`config.mk`:
```
export PLATFORM = ihp-sg13g2
export DESIGN_NAME = dmem_request_ctrl_flat
export DESIGN_NICKNAME = d
export VERILOG_FILES = /design/src/rtl/dmem_request_ctrl_pkg.sv /design/src/rtl/dmem_request_ctrl_if.sv /design/src/rtl/dmem_request_ctrl_sat_counter.sv /design/src/rtl/dmem_request_ctrl.sv /design/src/flat_wrapper.sv
export SDC_FILE = /design/constraint.sdc
export NUM_CORES = 1
export LEC_CHECK = 0
export ABC_AREA = 1
export BUFFER_PORTS_ARGS = -buffer_cell sg13g2_buf_2
export CAP_MARGIN = 20
export CELL_PAD_IN_SITES_DETAIL_PLACEMENT = 0
export CELL_PAD_IN_SITES_GLOBAL_PLACEMENT = 1
export CORE_MARGIN = 24
export CORE_UTILIZATION = 33
export CTS_CLUSTER_DIAMETER = 80
export DETAILED_ROUTE_END_ITERATION = 10
export PLACE_DENSITY_LB_ADDON = 0.1
export SYNTH_ARGS = -nofsm -noshare
export SYNTH_HDL_FRONTEND = slang
export SYNTH_SLANG_ARGS = --single-unit
```
`constraint.sdc`:
```
create_clock -name CLK -period 2.6 [get_ports CLK]
set_clock_uncertainty 0.2 [all_clocks]
set_input_delay 0.13 -clock CLK [delete_from_list [all_inputs] [get_ports CLK]]
set_output_delay 0.13 -clock CLK [all_outputs]
set_load 0.005 [all_outputs]
```
`src/rtl/dmem_request_ctrl_pkg.sv`:
```
// Shared types for the EX/MEM data-memory request controller.
package dmem_request_ctrl_pkg;

  localparam int unsigned WORD_W = 32;

  typedef logic [WORD_W-1:0] word_t;

  typedef enum logic [1:0] {
    IDLE,
    REQ,
    DONE,
    HALT
  } dmem_state_t;

endpackage

```
`src/rtl/dmem_request_ctrl_if.sv`:
```
// EX/MEM-to-cache request bundle; master is the controller, slave is pipeline/cache.
interface dmem_request_ctrl_if #(
  parameter int unsigned ADDR_W = 32,
  parameter int unsigned CNT_W  = 32
);
  logic              mem_op;
  logic              MemtoReg_exmem;
  logic              MemWr_exmem;
  logic [ADDR_W-1:0] addr_exmem;
  logic [ADDR_W-1:0] store_exmem;
  logic              flush_exmem;
  logic              stall_exmem;
  logic              halt_exmem;
  logic              advance;
  logic              dhit;
  logic [ADDR_W-1:0] dmemload;
  logic              dmemREN;
  logic              dmemWEN;
  logic [ADDR_W-1:0] dmemaddr;
  logic [ADDR_W-1:0] dmemstore;
  logic [ADDR_W-1:0] load_data;
  logic              mem_stall;
  logic              halt_out;
  logic [CNT_W-1:0]  stall_cycles;

  modport master (
    input  mem_op, MemtoReg_exmem, MemWr_exmem, addr_exmem, store_exmem,
           flush_exmem, stall_exmem, halt_exmem, advance, dhit, dmemload,
    output dmemREN, dmemWEN, dmemaddr, dmemstore, load_data, mem_stall,
           halt_out, stall_cycles
  );

  modport slave (
    output mem_op, MemtoReg_exmem, MemWr_exmem, addr_exmem, store_exmem,
           flush_exmem, stall_exmem, halt_exmem, advance, dhit, dmemload,
    input  dmemREN, dmemWEN, dmemaddr, dmemstore, load_data, mem_stall,
           halt_out, stall_cycles
  );
endinterface

```
`src/rtl/dmem_request_ctrl_sat_counter.sv`:
```
// Event counter that sticks at all-ones instead of wrapping.
module dmem_request_ctrl_sat_counter #(
  parameter int unsigned CNT_W = 32
) (
  input  logic             clk,
  input  logic             rst_n,
  input  logic             inc_i,
  output logic [CNT_W-1:0] count_o
);
  logic [CNT_W-1:0] count_q;

  always_ff @(posedge clk or negedge rst_n) begin
    if (!rst_n) begin
      count_q <= '0;
    end else if (inc_i && (count_q != '1)) begin
      count_q <= count_q + 1'b1;
    end
  end

  assign count_o = count_q;
endmodule

```
`src/rtl/dmem_request_ctrl.sv`:
```
// EX/MEM data-memory request controller: one cache request per memory op,
// load-data capture on dhit, upstream stall, sticky halt and stall counting.
module dmem_request_ctrl
  import dmem_request_ctrl_pkg::*;
#(
  parameter int unsigned ADDR_W = 32,
  parameter int unsigned CNT_W  = 32
) (
  input  logic                CLK,
  input  logic                nRST,
  dmem_request_ctrl_if.master bus
);
  dmem_state_t       state_q, state_d;
  logic [ADDR_W-1:0] load_q, load_d;
  logic              issue;
  logic              busy;

  // A new request needs a clean IDLE slot; once in REQ it is held until dhit or flush.
  always_comb begin
    issue = 1'b0;
    if (nRST) begin
      case (state_q)
        IDLE:    issue = bus.mem_op && !bus.halt_exmem && !bus.flush_exmem;
        REQ:     issue = bus.mem_op;
        default: issue = 1'b0;
      endcase
    end
  end

  assign busy          = nRST && ((state_q == REQ) || issue);
  assign bus.dmemREN   = issue && bus.MemtoReg_exmem;
  assign bus.dmemWEN   = issue && bus.MemWr_exmem && !bus.MemtoReg_exmem;
  assign bus.dmemaddr  = issue ? bus.addr_exmem  : '0;
  assign bus.dmemstore = issue ? bus.store_exmem : '0;
  assign bus.mem_stall = busy && !bus.dhit;
  assign bus.halt_out  = (state_q == HALT);
  assign bus.load_data = load_q;

  always_comb begin
    state_d = state_q;
    load_d  = load_q;
    case (state_q)
      IDLE: begin
        if (bus.halt_exmem) begin
          state_d = HALT;
        end else if (issue) begin
          if (bus.dhit) begin
            if (bus.dmemREN) load_d = bus.dmemload;
            state_d = bus.advance ? IDLE : DONE;
          end else begin
            state_d = REQ;
          end
        end
      end
      REQ: begin
        if (bus.dhit) begin
          if (bus.dmemREN) load_d = bus.dmemload;
          state_d = bus.advance ? IDLE : DONE;
        end else if (bus.flush_exmem) begin
          state_d = IDLE;
        end
      end
      DONE: begin
        if (bus.advance || bus.flush_exmem) state_d = IDLE;
      end
      default: state_d = HALT;
    endcase
  end

  always_ff @(posedge CLK or negedge nRST) begin
    if (!nRST) begin
      state_q <= IDLE;
      load_q  <= '0;
    end else begin
      state_q <= state_d;
      load_q  <= load_d;
    end
  end

  dmem_request_ctrl_sat_counter #(
    .CNT_W(CNT_W)
  ) u_stall_cnt (
    .clk    (CLK),
    .rst_n  (nRST),
    .inc_i  (bus.mem_stall),
    .count_o(bus.stall_cycles)
  );
endmodule

```
`src/flat_wrapper.sv`:
```
// flat-port wrapper written by rule: the top's interface ports become plain ports
module dmem_request_ctrl_flat import dmem_request_ctrl_pkg::*;
#(
  parameter int unsigned ADDR_W = 32,
  parameter int unsigned CNT_W  = 32
)
  (CLK, nRST, bus_mem_op, bus_MemtoReg_exmem, bus_MemWr_exmem, bus_addr_exmem, bus_store_exmem, bus_flush_exmem, bus_stall_exmem, bus_halt_exmem, bus_advance, bus_dhit, bus_dmemload, bus_dmemREN, bus_dmemWEN, bus_dmemaddr, bus_dmemstore, bus_load_data, bus_mem_stall, bus_halt_out, bus_stall_cycles);
  dmem_request_ctrl_if #(.ADDR_W(ADDR_W), .CNT_W(CNT_W)) bus_i ();
  input  logic CLK;
  input  logic nRST;
  input wire logic [$bits(bus_i.mem_op)-1:0] bus_mem_op;
  input wire logic [$bits(bus_i.MemtoReg_exmem)-1:0] bus_MemtoReg_exmem;
  input wire logic [$bits(bus_i.MemWr_exmem)-1:0] bus_MemWr_exmem;
  input wire logic [$bits(bus_i.addr_exmem)-1:0] bus_addr_exmem;
  input wire logic [$bits(bus_i.store_exmem)-1:0] bus_store_exmem;
  input wire logic [$bits(bus_i.flush_exmem)-1:0] bus_flush_exmem;
  input wire logic [$bits(bus_i.stall_exmem)-1:0] bus_stall_exmem;
  input wire logic [$bits(bus_i.halt_exmem)-1:0] bus_halt_exmem;
  input wire logic [$bits(bus_i.advance)-1:0] bus_advance;
  input wire logic [$bits(bus_i.dhit)-1:0] bus_dhit;
  input wire logic [$bits(bus_i.dmemload)-1:0] bus_dmemload;
  output wire logic [$bits(bus_i.dmemREN)-1:0] bus_dmemREN;
  output wire logic [$bits(bus_i.dmemWEN)-1:0] bus_dmemWEN;
  output wire logic [$bits(bus_i.dmemaddr)-1:0] bus_dmemaddr;
  output wire logic [$bits(bus_i.dmemstore)-1:0] bus_dmemstore;
  output wire logic [$bits(bus_i.load_data)-1:0] bus_load_data;
  output wire logic [$bits(bus_i.mem_stall)-1:0] bus_mem_stall;
  output wire logic [$bits(bus_i.halt_out)-1:0] bus_halt_out;
  output wire logic [$bits(bus_i.stall_cycles)-1:0] bus_stall_cycles;
  assign bus_i.mem_op = bus_mem_op;
  assign bus_i.MemtoReg_exmem = bus_MemtoReg_exmem;
  assign bus_i.MemWr_exmem = bus_MemWr_exmem;
  assign bus_i.addr_exmem = bus_addr_exmem;
  assign bus_i.store_exmem = bus_store_exmem;
  assign bus_i.flush_exmem = bus_flush_exmem;
  assign bus_i.stall_exmem = bus_stall_exmem;
  assign bus_i.halt_exmem = bus_halt_exmem;
  assign bus_i.advance = bus_advance;
  assign bus_i.dhit = bus_dhit;
  assign bus_i.dmemload = bus_dmemload;
  assign bus_dmemREN = bus_i.dmemREN;
  assign bus_dmemWEN = bus_i.dmemWEN;
  assign bus_dmemaddr = bus_i.dmemaddr;
  assign bus_dmemstore = bus_i.dmemstore;
  assign bus_load_data = bus_i.load_data;
  assign bus_mem_stall = bus_i.mem_stall;
  assign bus_halt_out = bus_i.halt_out;
  assign bus_stall_cycles = bus_i.stall_cycles;
  dmem_request_ctrl #(.ADDR_W(ADDR_W), .CNT_W(CNT_W)) u_core (.CLK(CLK), .nRST(nRST), .bus(bus_i));
endmodule
```
# == Word level (Yosys, flattened, before mapping) ==
# Cells that the tools add are included.
# W data, S select, Z words.
# word_totals
ff_bits,66
in_bits,106
# classes
addsub,1
eq_ne,9
mux,17
n_reduce_logical,18
# op_table
cell,count
$mux W32,6
$pmux W32 S2,1
$add A32 B1 Y32 const B,1
$ne A32 B32 Y1 const B,1
$mux W2,7
$logic_and A1 B1 Y1,8
$pmux W2 S3,1
$reduce_and A3 Y1,2
$eq A2 B2 Y1 const B,2
$logic_not A1 Y1,4
$ne A2 B1 Y1 const B,2
$ne A3 B2 Y1 const B,1
$ne A3 B3 Y1 const B,1
$eq A2 B1 Y1 const B,1
$logic_not A2 Y1,1
$logic_or A1 B1 Y1,2
$ne A2 B2 Y1 const B,1
$pmux W1 S2,1
$reduce_bool A2 Y1,1
$mux W1,1

# == Longest topological paths before layout ==
# Gate-level depths: netlist (run 1).
# depth
depth_word,11
ltp_mapped,12
ltp_nobuf,11

# == Cells and area by module ==
# From an unflattened synthesis (run 1), not the netlist that was laid out.
# hier_totals
cells_unflattened,461
area_unflattened_um2,6673.4
# modules_own_cells
module,n_inst,cells_per_inst,area_each_um2,seq_area_each_um2
dmem_request_ctrl,1,250,3518.1,1665.6
dmem_request_ctrl_sat_counter,1,211,3155.2,1567.6

# == Least setup slack after synthesis (run 1) ==
# OpenSTA, ideal clock, no wires.
# synth_timing
path_type,register to register
start,"reg u_core.u_stall_cnt.count_q[0], in the netlist u_core.u_stall_cnt.count_o[0]"
end,"reg u_core.u_stall_cnt.count_q[7], in the netlist u_core.u_stall_cnt.count_o[7]"
setup_ns,0.128
arrival_ns,1.560
t_required_ns,2.272
slack_ns,0.712
stages_incl_launch_ff,13
n_path_buf,2
synth_period_minus_slack_ns,1.888
path_cell_list,dfrbpq_1 > nand3_1 > nor3_2 > nand4_1 > nor3_2 > nand4_1 > nor3_2 > nand4_1 > buf_4 > nand2_2 > buf_8 > nand2_1 > o21ai_1
# synth_between
elab_chain_len,2
# synth_lines
item,line,text
start: declaration,dmem_request_ctrl_sat_counter.sv:10,logic [CNT_W-1:0] count_q;
start signal: assignment,dmem_request_ctrl_sat_counter.sv:16,count_q <= count_q + 1'b1;
"parallel branches: the longest is 2 deep, another holds $add A32 B1 Y32",--,
# Several ways; the timed one is not identified.
# A chain may end at the register's enable or synchronous reset.

# == Final worst setup path (run 1) ==
# layout_timing
start,"reg u_core.u_stall_cnt.count_q[0], in the netlist u_core.u_stall_cnt.count_o[0]"
end,"reg u_core.u_stall_cnt.count_q[16], in the netlist u_core.u_stall_cnt.count_o[16]"
# Same word-level chain as after synthesis.

==> impl_metrics.json, run 1 <==
{
  "routed_wl_um": 19000,
  "tap_cells": 0,
  "grt_max_degree": 17,
  "grt_pass1_wl_um": 27200,
  "tns_ns": 0,
  "pin_count": 238,
  "synth_cell_types": 24,
  "min_path_type": "in -> reg",
  "cts_buffer_depth": 2,
  "synth.cell_area_mm2": 0.00612,
  "synthCells": 349,
  "yosys_warnings": 1,
  "dpl_cell_area_mm2": 0.00836,
  "fmax_mhz": 441,
  "r2r-end": "u_core.u_stall_cnt.count_o[16]",
  "clkTransAtPathRegs_ns": 0.03,
  "grt_pass1_vias": 3594,
  "fin_crit_ns": 2.27,
  "viasPerCell": 4.87,
  "post-route-period-util_pct": 87.1,
  "via_count": 3295,
  "status": "complete, but fails checks",
  "drc": 0,
  "cp-start-kind": "flip-flop",
  "crit_family": "simple AND/OR/NAND/NOR gates",
  "cts_buffers": 17,
  "seq_area_frac_synth_pct": 52.8,
  "tritoncts": "built",
  "port_buffers": 236,
  "cts_sinks": 66,
  "h-tree-depth": 4,
  "cp-end-kind": "flip-flop",
  "synth_nets": 455,
  "tightest_slew_ns": 0.269,
  "yosysTopAreaCellShare_pct": 52.8,
  "syn_to_final_growth_pct": 54.9,
  "p_int_mw": 2.75,
  "post_drt_wl_per_cell_um": 28.2,
  "rrSetupSlack_ns": 0.33,
  "yosysMostFrequentCell": "nor2b_1",
  "crit_path_cell_trace": "nand3_1 -> nor3_2 -> nand4_1 -> nor3_2 -> nand4_1 -> nor3_2 -> nand4_1 -> buf_1 -> buf_1 -> nand3_1 -> xnor2_1",
  "drt_iter0_markers": 119,
  "fin_area_mm2": 0.00948,
  "track_usage_pct": 7.45,
  "finalMaxSlewViolations": 0,
  "hold_viol_final": 0,
  "combPwrFrac_pct": 23.7,
  "drive_gt1_share_pct": 38.6,
  "metal3WireLength_um": 9420,
  "sw_frac_of_total_pct": 20.8,
  "first_pass_iters": 4,
  "rsz0062_at_grt": "no",
  "cts_resized": 0,
  "critical-path-max-stage-delay_ns": 0.23,
  "start_util_pct": 34.1,
  "fp.dieW_um": 184,
  "clockRootBuffer": "buf_4",
  "endpoint": "u_core.u_stall_cnt.count_o[16]",
  "cap_violations": 0,
  "synth_seq_cells": 66,
  "required_ns": 2.60,
  "antenna-diode-count": 0,
  "rr_startpoint": "u_core.u_stall_cnt.count_o[0]",
  "avgSynthCellArea_um2": 17.5,
  "p_leak_nw": 600,
  "reg2reg_depth": 11,
  "synthTopCellsByCount": "71 x nor2b_1, 66 x dfrbpq_1, 33 x mux2_1",
  "crit_fanout": 8,
  "ir_drop_v": 0.00597,
  "setup-violations-final": 0,
  "crit_path_top_delay_cell": "dfrbpq_1",
  "synthTopCellsByArea": "dfrbpq_1 53%, nor2b_1 11%, mux2_1 9.8%",
  "grt.overflow.total": 0,
  "power.switching_uw": 724,
  "gp_congestion": 0.640,
  "crit_arrival_ns": 2.26,
  "dr_wl_metal4_um": 108,
  "synth_top_area_cell": "dfrbpq_1",
  "startpoint": "u_core.u_stall_cnt.count_o[0]",
  "synth_flop_cell": "dfrbpq_1",
  "p_seq_share_pct": 54.1,
  "violations": "fanout limit",
  "cp.buffers_inverters": 2,
  "die_h_um": 184,
  "rows": 35,
  "pwr_density_cell_mw_per_mm2": 367,
  "core_mm2": 0.0180,
  "cp_num_cells": 11,
  "critical_path_class": "reg -> reg",
  "total_power_mw": 3.48,
  "clk_latency_ns": 0.33,
  "slew_headroom_pct": 89.3,
  "pwr-share-clk_pct": 22.3,
  "timing.hold.ws_ns": 0.0199,
  "dieArea_mm2": 0.0339,
  "final_antenna_net_count": 0,
  "grt_antenna_before_repair": 0,
  "drv_fanout": 1,
  "fin_nets": 770,
  "wl_metal2_um": 9510,
  "hpwl_um": 16000
}
-- worst reg2reg max path, stage by stage (launching register included) --
cell and delay, ns:
dfrbpq_1 0.23, nand3_1 0.16, nor3_2 0.15, nand4_1 0.23
nor3_2 0.16, nand4_1 0.19, nor3_2 0.15, nand4_1 0.16
buf_1 0.18, buf_1 0.17, nand3_1 0.08, xnor2_1 0.09
-- cell usage in the layout (no fill, tap or decap), types with 18 or more instances in the layout --
| cell type | instances |
|---|---|
| nand2_1 | 29 |
| xnor2_1 | 20 |
| inv_1 | 45 |
| nor2b_1 | 71 |
| nand3_1 | 18 |
| buf_1 | 34 |
| o21ai_1 | 18 |
| dlygate4sd3_1 | 40 |
| buf_2 | 236 |
| mux2_1 | 33 |
| dfrbpq_1 | 66 |
-- sequential cells by signal, summed over array words and instances (netlist names) --
signal / cells
u_core.state_q: 2
u_core.u_stall_cnt.count_o: 32
u_core.bus.load_data: 32
-- final cells by class --
class | count | area (um^2)
fill | 1034 | 8490
multi-input combinational | 237 | 2570
clock inverter | 14 | 76.2
timing repair buffer | 310 | 3040
clock buffer | 17 | 392
inverter | 32 | 176
sequential | 66 | 3230
-- per-layer routing --
metal   track usage [%]  part of all wire, %  vias up
Metal5                0                    0        -
Metal2             16.8                   50     1450
Metal1                -                    -     1831
Metal3             13.3                   49       14
Metal4                0                 0.57        0
-- repair_timing --
action,4_1_cts,5_1_grt
hold endpoints to repair,35,0
setup buffers,0,0
hold buffers,40,0
-- per-stage QoR --
step / util, % / std cells / worst slack [ns]
global route: 52.8 / 676 / 0.0486
global placement: 46.5 / 605 / 0.341
detailed placement: 46.5 / 605 / 0.274
finish: 52.8 / 676 / 0.335
floorplan: - / 349 / 0.712
CTS: 52.8 / 676 / 0.273
-- cell families after synthesis --
group                     after synthesis  share of synthesized area (%)
buffers and inverters                  46                           5.30
AOI/OAI and AO/OA                      28                           4.21
xor gates and xnor gates               22                           5.21
muxes                                  33                           9.78
DFF                                    66                           52.8
and+or+nand+nor                       154                           22.7
-- how the worst min path moves through the flow --
stage | from | to | cells after the start
floorplan | nRST | u_core.bus.load_data[0] | 0
global placement | u_core.u_stall_cnt.count_o[16] | u_core.u_stall_cnt.count_o[16] | 1
detailed placement | u_core.u_stall_cnt.count_o[20] | u_core.u_stall_cnt.count_o[20] | 1
CTS | bus_mem_op | u_core.u_stall_cnt.count_o[31] | 5
global route | bus_mem_op | u_core.u_stall_cnt.count_o[31] | 5
finish | bus_mem_op | u_core.u_stall_cnt.count_o[31] | 5
-- power groups by stage --
stage          registers, mW  logic, mW  clock network (mW)
4_1_cts                 1.88      0.837               0.793
3_3_place_gp            1.89      0.729                   0
6_report                1.88      0.823               0.776
2_1_floorplan           1.88      0.302                   0
3_5_place_dp            1.89      0.735                   0
5_1_grt                 1.91      0.897               0.840
Power figures use the tool's default switching activity.
==> run 2, diff against run 1 <==
--- a/config.mk
+++ b/config.mk
@@ -5,7 +5,6 @@
 export SDC_FILE = /design/constraint.sdc
 export NUM_CORES = 1
 export LEC_CHECK = 0
-export ABC_AREA = 1
 export BUFFER_PORTS_ARGS = -buffer_cell sg13g2_buf_2
 export CAP_MARGIN = 20
 export CELL_PAD_IN_SITES_DETAIL_PLACEMENT = 0
==> run 2 against run 1 <==
  * The run still ends with fanout limit unresolved
  * Clock power about the same
  * Flip-flop and latch count unchanged
  * Wire length up 5.2%
  * Critical endpoint is now bus_dmemstore[0]
==> impl_metrics.json, run 2 <==
{
  "fmax_mhz": 434,
  "synthTopCellsByArea": "dfrbpq_1 54%, and2_1 11%, mux2_1 10%",
  "grt.overflow.total": 0,
  "hold_viol_final": 0,
  "yosysMostFrequentCell": "and2_1",
  "core_mm2": 0.0178,
  "cts_resized": 0,
  "pwr_density_cell_mw_per_mm2": 350,
  "rows": 35,
  "synth-xor-area-share_pct": 6.52,
  "via_count": 3293,
  "fp.dieW_um": 183,
  "layout_commonest_cell": "buf_2",
  "rr_startpoint": "u_core.state_q[1]",
  "seq_area_frac_synth_pct": 53.8,
  "clk_latency_ns": 0.33,
  "slew_headroom_pct": 84.0,
  "endpoint": "bus_dmemstore[0]",
  "tns_ns": 0,
  "synth_top_area_cell": "dfrbpq_1",
  "synth_compound_area_share_pct": 2.08,
  "die_h_um": 183,
  "synthCells": 312,
  "tritoncts": "built",
  "hpwl_um": 16600,
  "viasPerCell": 5.19,
  "avgSynthCellArea_um2": 19.3,
  "grt_antenna_before_repair": 0,
  "drv_fanout": 1,
  "fin_cells": 635,
  "pin_count": 238,
  "post-route-period-util_pct": 88.5,
  "layout_common_cells": "236 x buf_2, 71 x and2_1, 66 x dfrbpq_1",
  "dpl_cell_area_mm2": 0.00826,
  "yosysTopAreaCellShare_pct": 53.8,
  "grt_max_degree": 17,
  "dieArea_mm2": 0.0335,
  "post_drt_wl_per_cell_um": 31.5,
  "tightest_slew_ns": 0.402,
  "routed_wl_um": 20000,
  "drc": 0,
  "port_buffers": 236,
  "gp_congestion": 0.604,
  "yosys_warnings": 1,
  "startpoint": "bus_halt_exmem",
  "start_util_pct": 33.7,
  "reg2reg_depth": 7,
  "rrSetupSlack_ns": 0.59,
  "rsz0062_at_grt": "no",
  "synth_nets": 418,
  "muxShareOfSynthArea_pct": 10.3,
  "synth_comb_area_leader": "simple AND/OR/NAND/NOR gates",
  "violations": "fanout limit",
  "min_path_type": "in -> reg",
  "antenna-diode-count": 0,
  "r2r-end": "u_core.state_q[0]",
  "grt_pass1_vias": 3441,
  "crit_arrival_ns": 1.97,
  "synth.cell_area_mm2": 0.00601,
  "cp-start-kind": "input port",
  "synthTopCellsByCount": "71 x and2_1, 66 x dfrbpq_1, 34 x mux2_1",
  "syn_to_final_growth_pct": 55.6,
  "cp-end-kind": "primary output",
  "p_leak_nw": 595,
  "setup-violations-final": 0,
  "synth_flop_cell": "dfrbpq_1",
  "synthSimpleGateAreaFrac_pct": 24.2,
  "fin_nets": 729,
  "cts_sinks": 66,
  "drt_iter0_markers": 117,
  "required_ns": 2.27,
  "track_usage_pct": 7.83,
  "dp.cells": 566,
  "cts_buffer_depth": 2,
  "grt_pass1_wl_um": 28000,
  "crit_fanout": 8,
  "fin_crit_ns": 2.30,
  "first_pass_iters": 4,
  "finalMaxSlewViolations": 0,
  "drive_gt1_share_pct": 41.3,
  "fin_area_mm2": 0.00935,
  "tap_cells": 0,
  "h-tree-depth": 4,
  "cts_buffers": 17,
  "ir_drop_v": 0.00434,
  "final_antenna_net_count": 0,
  "synth_seq_cells": 66,
  "status": "complete, but fails checks",
  "synth_cell_types": 27,
  "final_util_pct": 52.4,
  "cap_violations": 0,
  "critical_path_class": "in -> out",
  "clockRootBuffer": "buf_4",
  "clkTransAtPathRegs_ns": 0.03
}
[run 2: logic make-up (layout without fill, tap and decap cells)]
family / count (synthesis) / count (layout)
DFF: 66 / 66
and+or+nand+nor: 146 / 146
buffers and inverters: 26 / 349
xor gates and xnor gates: 27 / 27
muxes: 34 / 34
AOI/OAI and AO/OA: 13 / 13
[run 2: metal layers]
metal / routed length, um / vias up / GRT usage [%]
Metal5: 7 / - / 0
Metal4: 83 / 2 / 0
Metal3: 7760 / 28 / 11.5
Metal2: 12200 / 1516 / 20.9
Metal1: - / 1747 / -
[run 2: how the worst min path moves through the flow]
stage	start	end	slack, ns	depth (start not counted)
detailed placement	u_core.u_stall_cnt.count_o[7]	u_core.u_stall_cnt.count_o[7]	0.09	1
CTS	bus_dhit	u_core.u_stall_cnt.count_o[6]	0.02	6
global route	nRST	u_core.u_stall_cnt.count_o[13]	0.03	2
global placement	u_core.u_stall_cnt.count_o[26]	u_core.u_stall_cnt.count_o[26]	0.08	1
floorplan	nRST	u_core.bus.load_data[0]	0.03	0
finish	bus_dhit	u_core.u_stall_cnt.count_o[6]	0.02	6
[run 2: area by class of cell]
| class | count | area (um^2) |
|---|---|---|
| flip-flops and latches | 66 | 3230 |
| repair buffers | 308 | 3010 |
| inverters | 10 | 54.4 |
| fillers | 1034 | 8490 |
| clock buffers | 17 | 392 |
| clock inverters | 14 | 76.2 |
| multi-input cells | 220 | 2590 |
[run 2: stage by stage]
stage | power (mW) | setup WS [ns] | hold WS [ns]
after floorplan | 2.05 | 1.12 | 0.0270
after global placement | 2.44 | 0.714 | 0.0816
after detailed placement | 2.45 | 0.696 | 0.0860
after CTS | 3.30 | 0.304 | 0.0175
after global routing | 3.41 | 0.174 | 0.0272
final | 3.27 | 0.298 | 0.0175
[run 2: where the power goes]
group | switching [mW] | internal [mW]
sequential | 0.0967 | 1.72
combinational | 0.263 | 0.409
clock | 0.299 | 0.479
[run 2: what timing repair did]
item                      4_1_cts  5_1_grt
setup buffers                   0        0
hold buffers                   38        0
hold endpoints to repair       34        0
[run 2: critical path: stages]
cell and delay (ns):
dlygate4sd3_1 0.38, buf_2 0.10, nor2_1 0.12, or2_1 0.10
and3_1 0.19, buf_1 0.16, buf_1 0.15, buf_1 0.13
buf_1 0.14, buf_1 0.16, and2_1 0.12, buf_2 0.08
==> run 3, diff against run 2 <==
--- a/config.mk
+++ b/config.mk
@@ -13,6 +13,7 @@
 export CORE_UTILIZATION = 33
 export CTS_CLUSTER_DIAMETER = 80
 export DETAILED_ROUTE_END_ITERATION = 10
+export GPL_TIMING_DRIVEN = 0
 export PLACE_DENSITY_LB_ADDON = 0.1
 export SYNTH_ARGS = -nofsm -noshare
 export SYNTH_HDL_FRONTEND = slang
==> run 3 against run 2 <==
  * The run still ends with fanout limit unresolved
  * First-iteration DRC count fell by 7.7%
  * Worst hold slack improved by 0.017 ns
  * Critical path type unchanged
  * Highest routed layer is now Metal4
  * Clock-buffer cell count did not move
  * Core utilization rose by 0.52 points
  * Die area did not move
  * Cell count rose by 1.3%
  * Fmax fell by 1.8%
==> impl_metrics.json, run 3 (synthesis gave the netlist of run 2 again) <==
{
  "status": "complete, but fails checks",
  "violations": "fanout limit",
  "grt_max_degree": 17,
  "postCtsSetupBuffers": 0,
  "hold_viol_final": 0,
  "routed_wl_um": 20600,
  "fin_crit_ns": 2.34,
  "gp_congestion": 0.599,
  "drc": 0,
  "layout_commonest_cell": "buf_2",
  "ir_drop_v": 0.00413,
  "antenna-diode-count": 0,
  "critical_path_class": "in -> out",
  "min_path_type": "in -> reg",
  "crit_arrival_ns": 2.01,
  "layout_common_cells": "242 x buf_2, 71 x and2_1, 66 x dfrbpq_1",
  "cp-start-kind": "input port",
  "dieArea_mm2": 0.0335,
  "cts_buffers": 17,
  "gr-max-usage-layer": "Metal2",
  "hpwl_um": 16700,
  "hold_path_depth": 5,
  "rsz0062_at_grt": "no",
  "cap_violations": 0,
  "cts_sinks": 66,
  "syn_to_final_growth_pct": 57.2,
  "dr_wl_metal4_um": 204,
  "grt.overflow.total": 0,
  "metal3WireLength_um": 8200,
  "fin_area_mm2": 0.00945,
  "track_usage_pct": 8.16,
  "slew_headroom_pct": 86.8,
  "fmax_mhz": 426,
  "clk_latency_ns": 0.33,
  "post-route-period-util_pct": 90.2,
  "total_power_mw": 3.29,
  "cp-end-kind": "primary output",
  "wl_metal2_um": 12200,
  "die_h_um": 183,
  "viasPerCell": 5.29,
  "rows": 35,
  "tns_ns": 0,
  "grt_pass1_vias": 3649,
  "clkTransAtPathRegs_ns": 0.03,
  "drive_gt1_share_pct": 42.0,
  "dp.cells": 572,
  "required_ns": 2.27,
  "cts_buffer_depth": 2,
  "grt_pass1_wl_um": 29300,
  "first_pass_iters": 4,
  "use_metal2_pct": 21.8,
  "tightest_slew_ns": 0.332,
  "core_mm2": 0.0178,
  "fin_nets": 737,
  "finalMaxSlewViolations": 0,
  "setup-violations-final": 0,
  "drt_iter0_markers": 108,
  "port_buffers": 236,
  "timing.hold.ws_ns": 0.0348,
  "tritoncts": "built",
  "p_leak_nw": 591,
  "clockRootBuffer": "buf_4",
  "fp.dieW_um": 183,
  "final_antenna_net_count": 0,
  "start_util_pct": 33.7,
  "pin_count": 238,
  "pwr_density_cell_mw_per_mm2": 349,
  "drv_fanout": 1,
  "h-tree-depth": 4,
  "grt_antenna_before_repair": 0,
  "reg2reg_depth": 8,
  "gr-usage-metal4_pct": 0,
  "dpl_cell_area_mm2": 0.00832,
  "tap_cells": 0,
  "post_drt_wl_per_cell_um": 32.0,
  "gr-usage-metal3_pct": 12.0,
  "fin_cells": 643,
  "via_count": 3400,
  "crit_fanout": 8
}
-- run 3: cell types whose count changed in the layout (fill, tap and decap cells not counted), sizes merged --
cell,delta
buf,+7
dlygate4sd3,+1
-- run 3: final cells by class --
type | instances | area (um^2)
fill | 1050 | 8400
timing repair buffer | 300 | 2970
clock buffer | 17 | 392
buffer | 16 | 132
inverter | 10 | 54.4
sequential | 66 | 3230
multi-input combinational | 220 | 2590
clock inverter | 14 | 76.2
-- run 3: where the power goes --
part	total [mW]	switching, mW	internal, mW
combinational	0.683	0.269	0.414
clock	0.788	0.308	0.479
sequential	1.82	0.101	1.72
total	3.29	0.679	2.61
-- run 3: worst max-delay path: stages --
cell and delay, ns:
dlygate4sd3_1 0.34, buf_2 0.07, buf_1 0.15, buf_4 0.17, nor2b_1 0.16, and3_1 0.15
buf_1 0.13, buf_1 0.12, buf_2 0.12, buf_1 0.10, buf_1 0.15, and2_1 0.13
buf_2 0.09
-- run 3: path summary, 6_finish.rpt --
| path | start | end | slack [ns] |
|---|---|---|---|
| min reg2reg | u_core.u_stall_cnt.count_o[26] | u_core.u_stall_cnt.count_o[26] | 0.09 |
| min | bus_dhit | u_core.u_stall_cnt.count_o[12] | 0.03 |
| max in group asynchronous | nRST | u_core.bus.load_data[4] | 1.19 |
| min in group asynchronous | nRST | u_core.u_stall_cnt.count_o[28] | 0.30 |
| max reg2reg | u_core.state_q[1] | u_core.state_q[0] | 0.64 |
| max | nRST | bus_dmemaddr[17] | 0.26 |
-- run 3: stage by stage --
step                      util, %  worst slack [ns]
after global routing         52.9            0.0570
after floorplan                 -              1.12
final                        52.9             0.255
after detailed placement     46.6             0.420
after global placement       45.7             0.220
after CTS                    52.8            0.0528
-- run 3: layer usage --
layer	share of wire (%)	up-vias
Metal1	-	1765
Metal2	59	1609
Metal3	40	26
Metal4	0.99	0
Metal5	0	-
-- run 3: what timing repair did --
item | CTS | global route
gates resized for setup | 0 | 3
hold endpoints to repair | 35 | 0
endpoints found under the setup margin | 0 | 16
hold buffers | 39 | 0
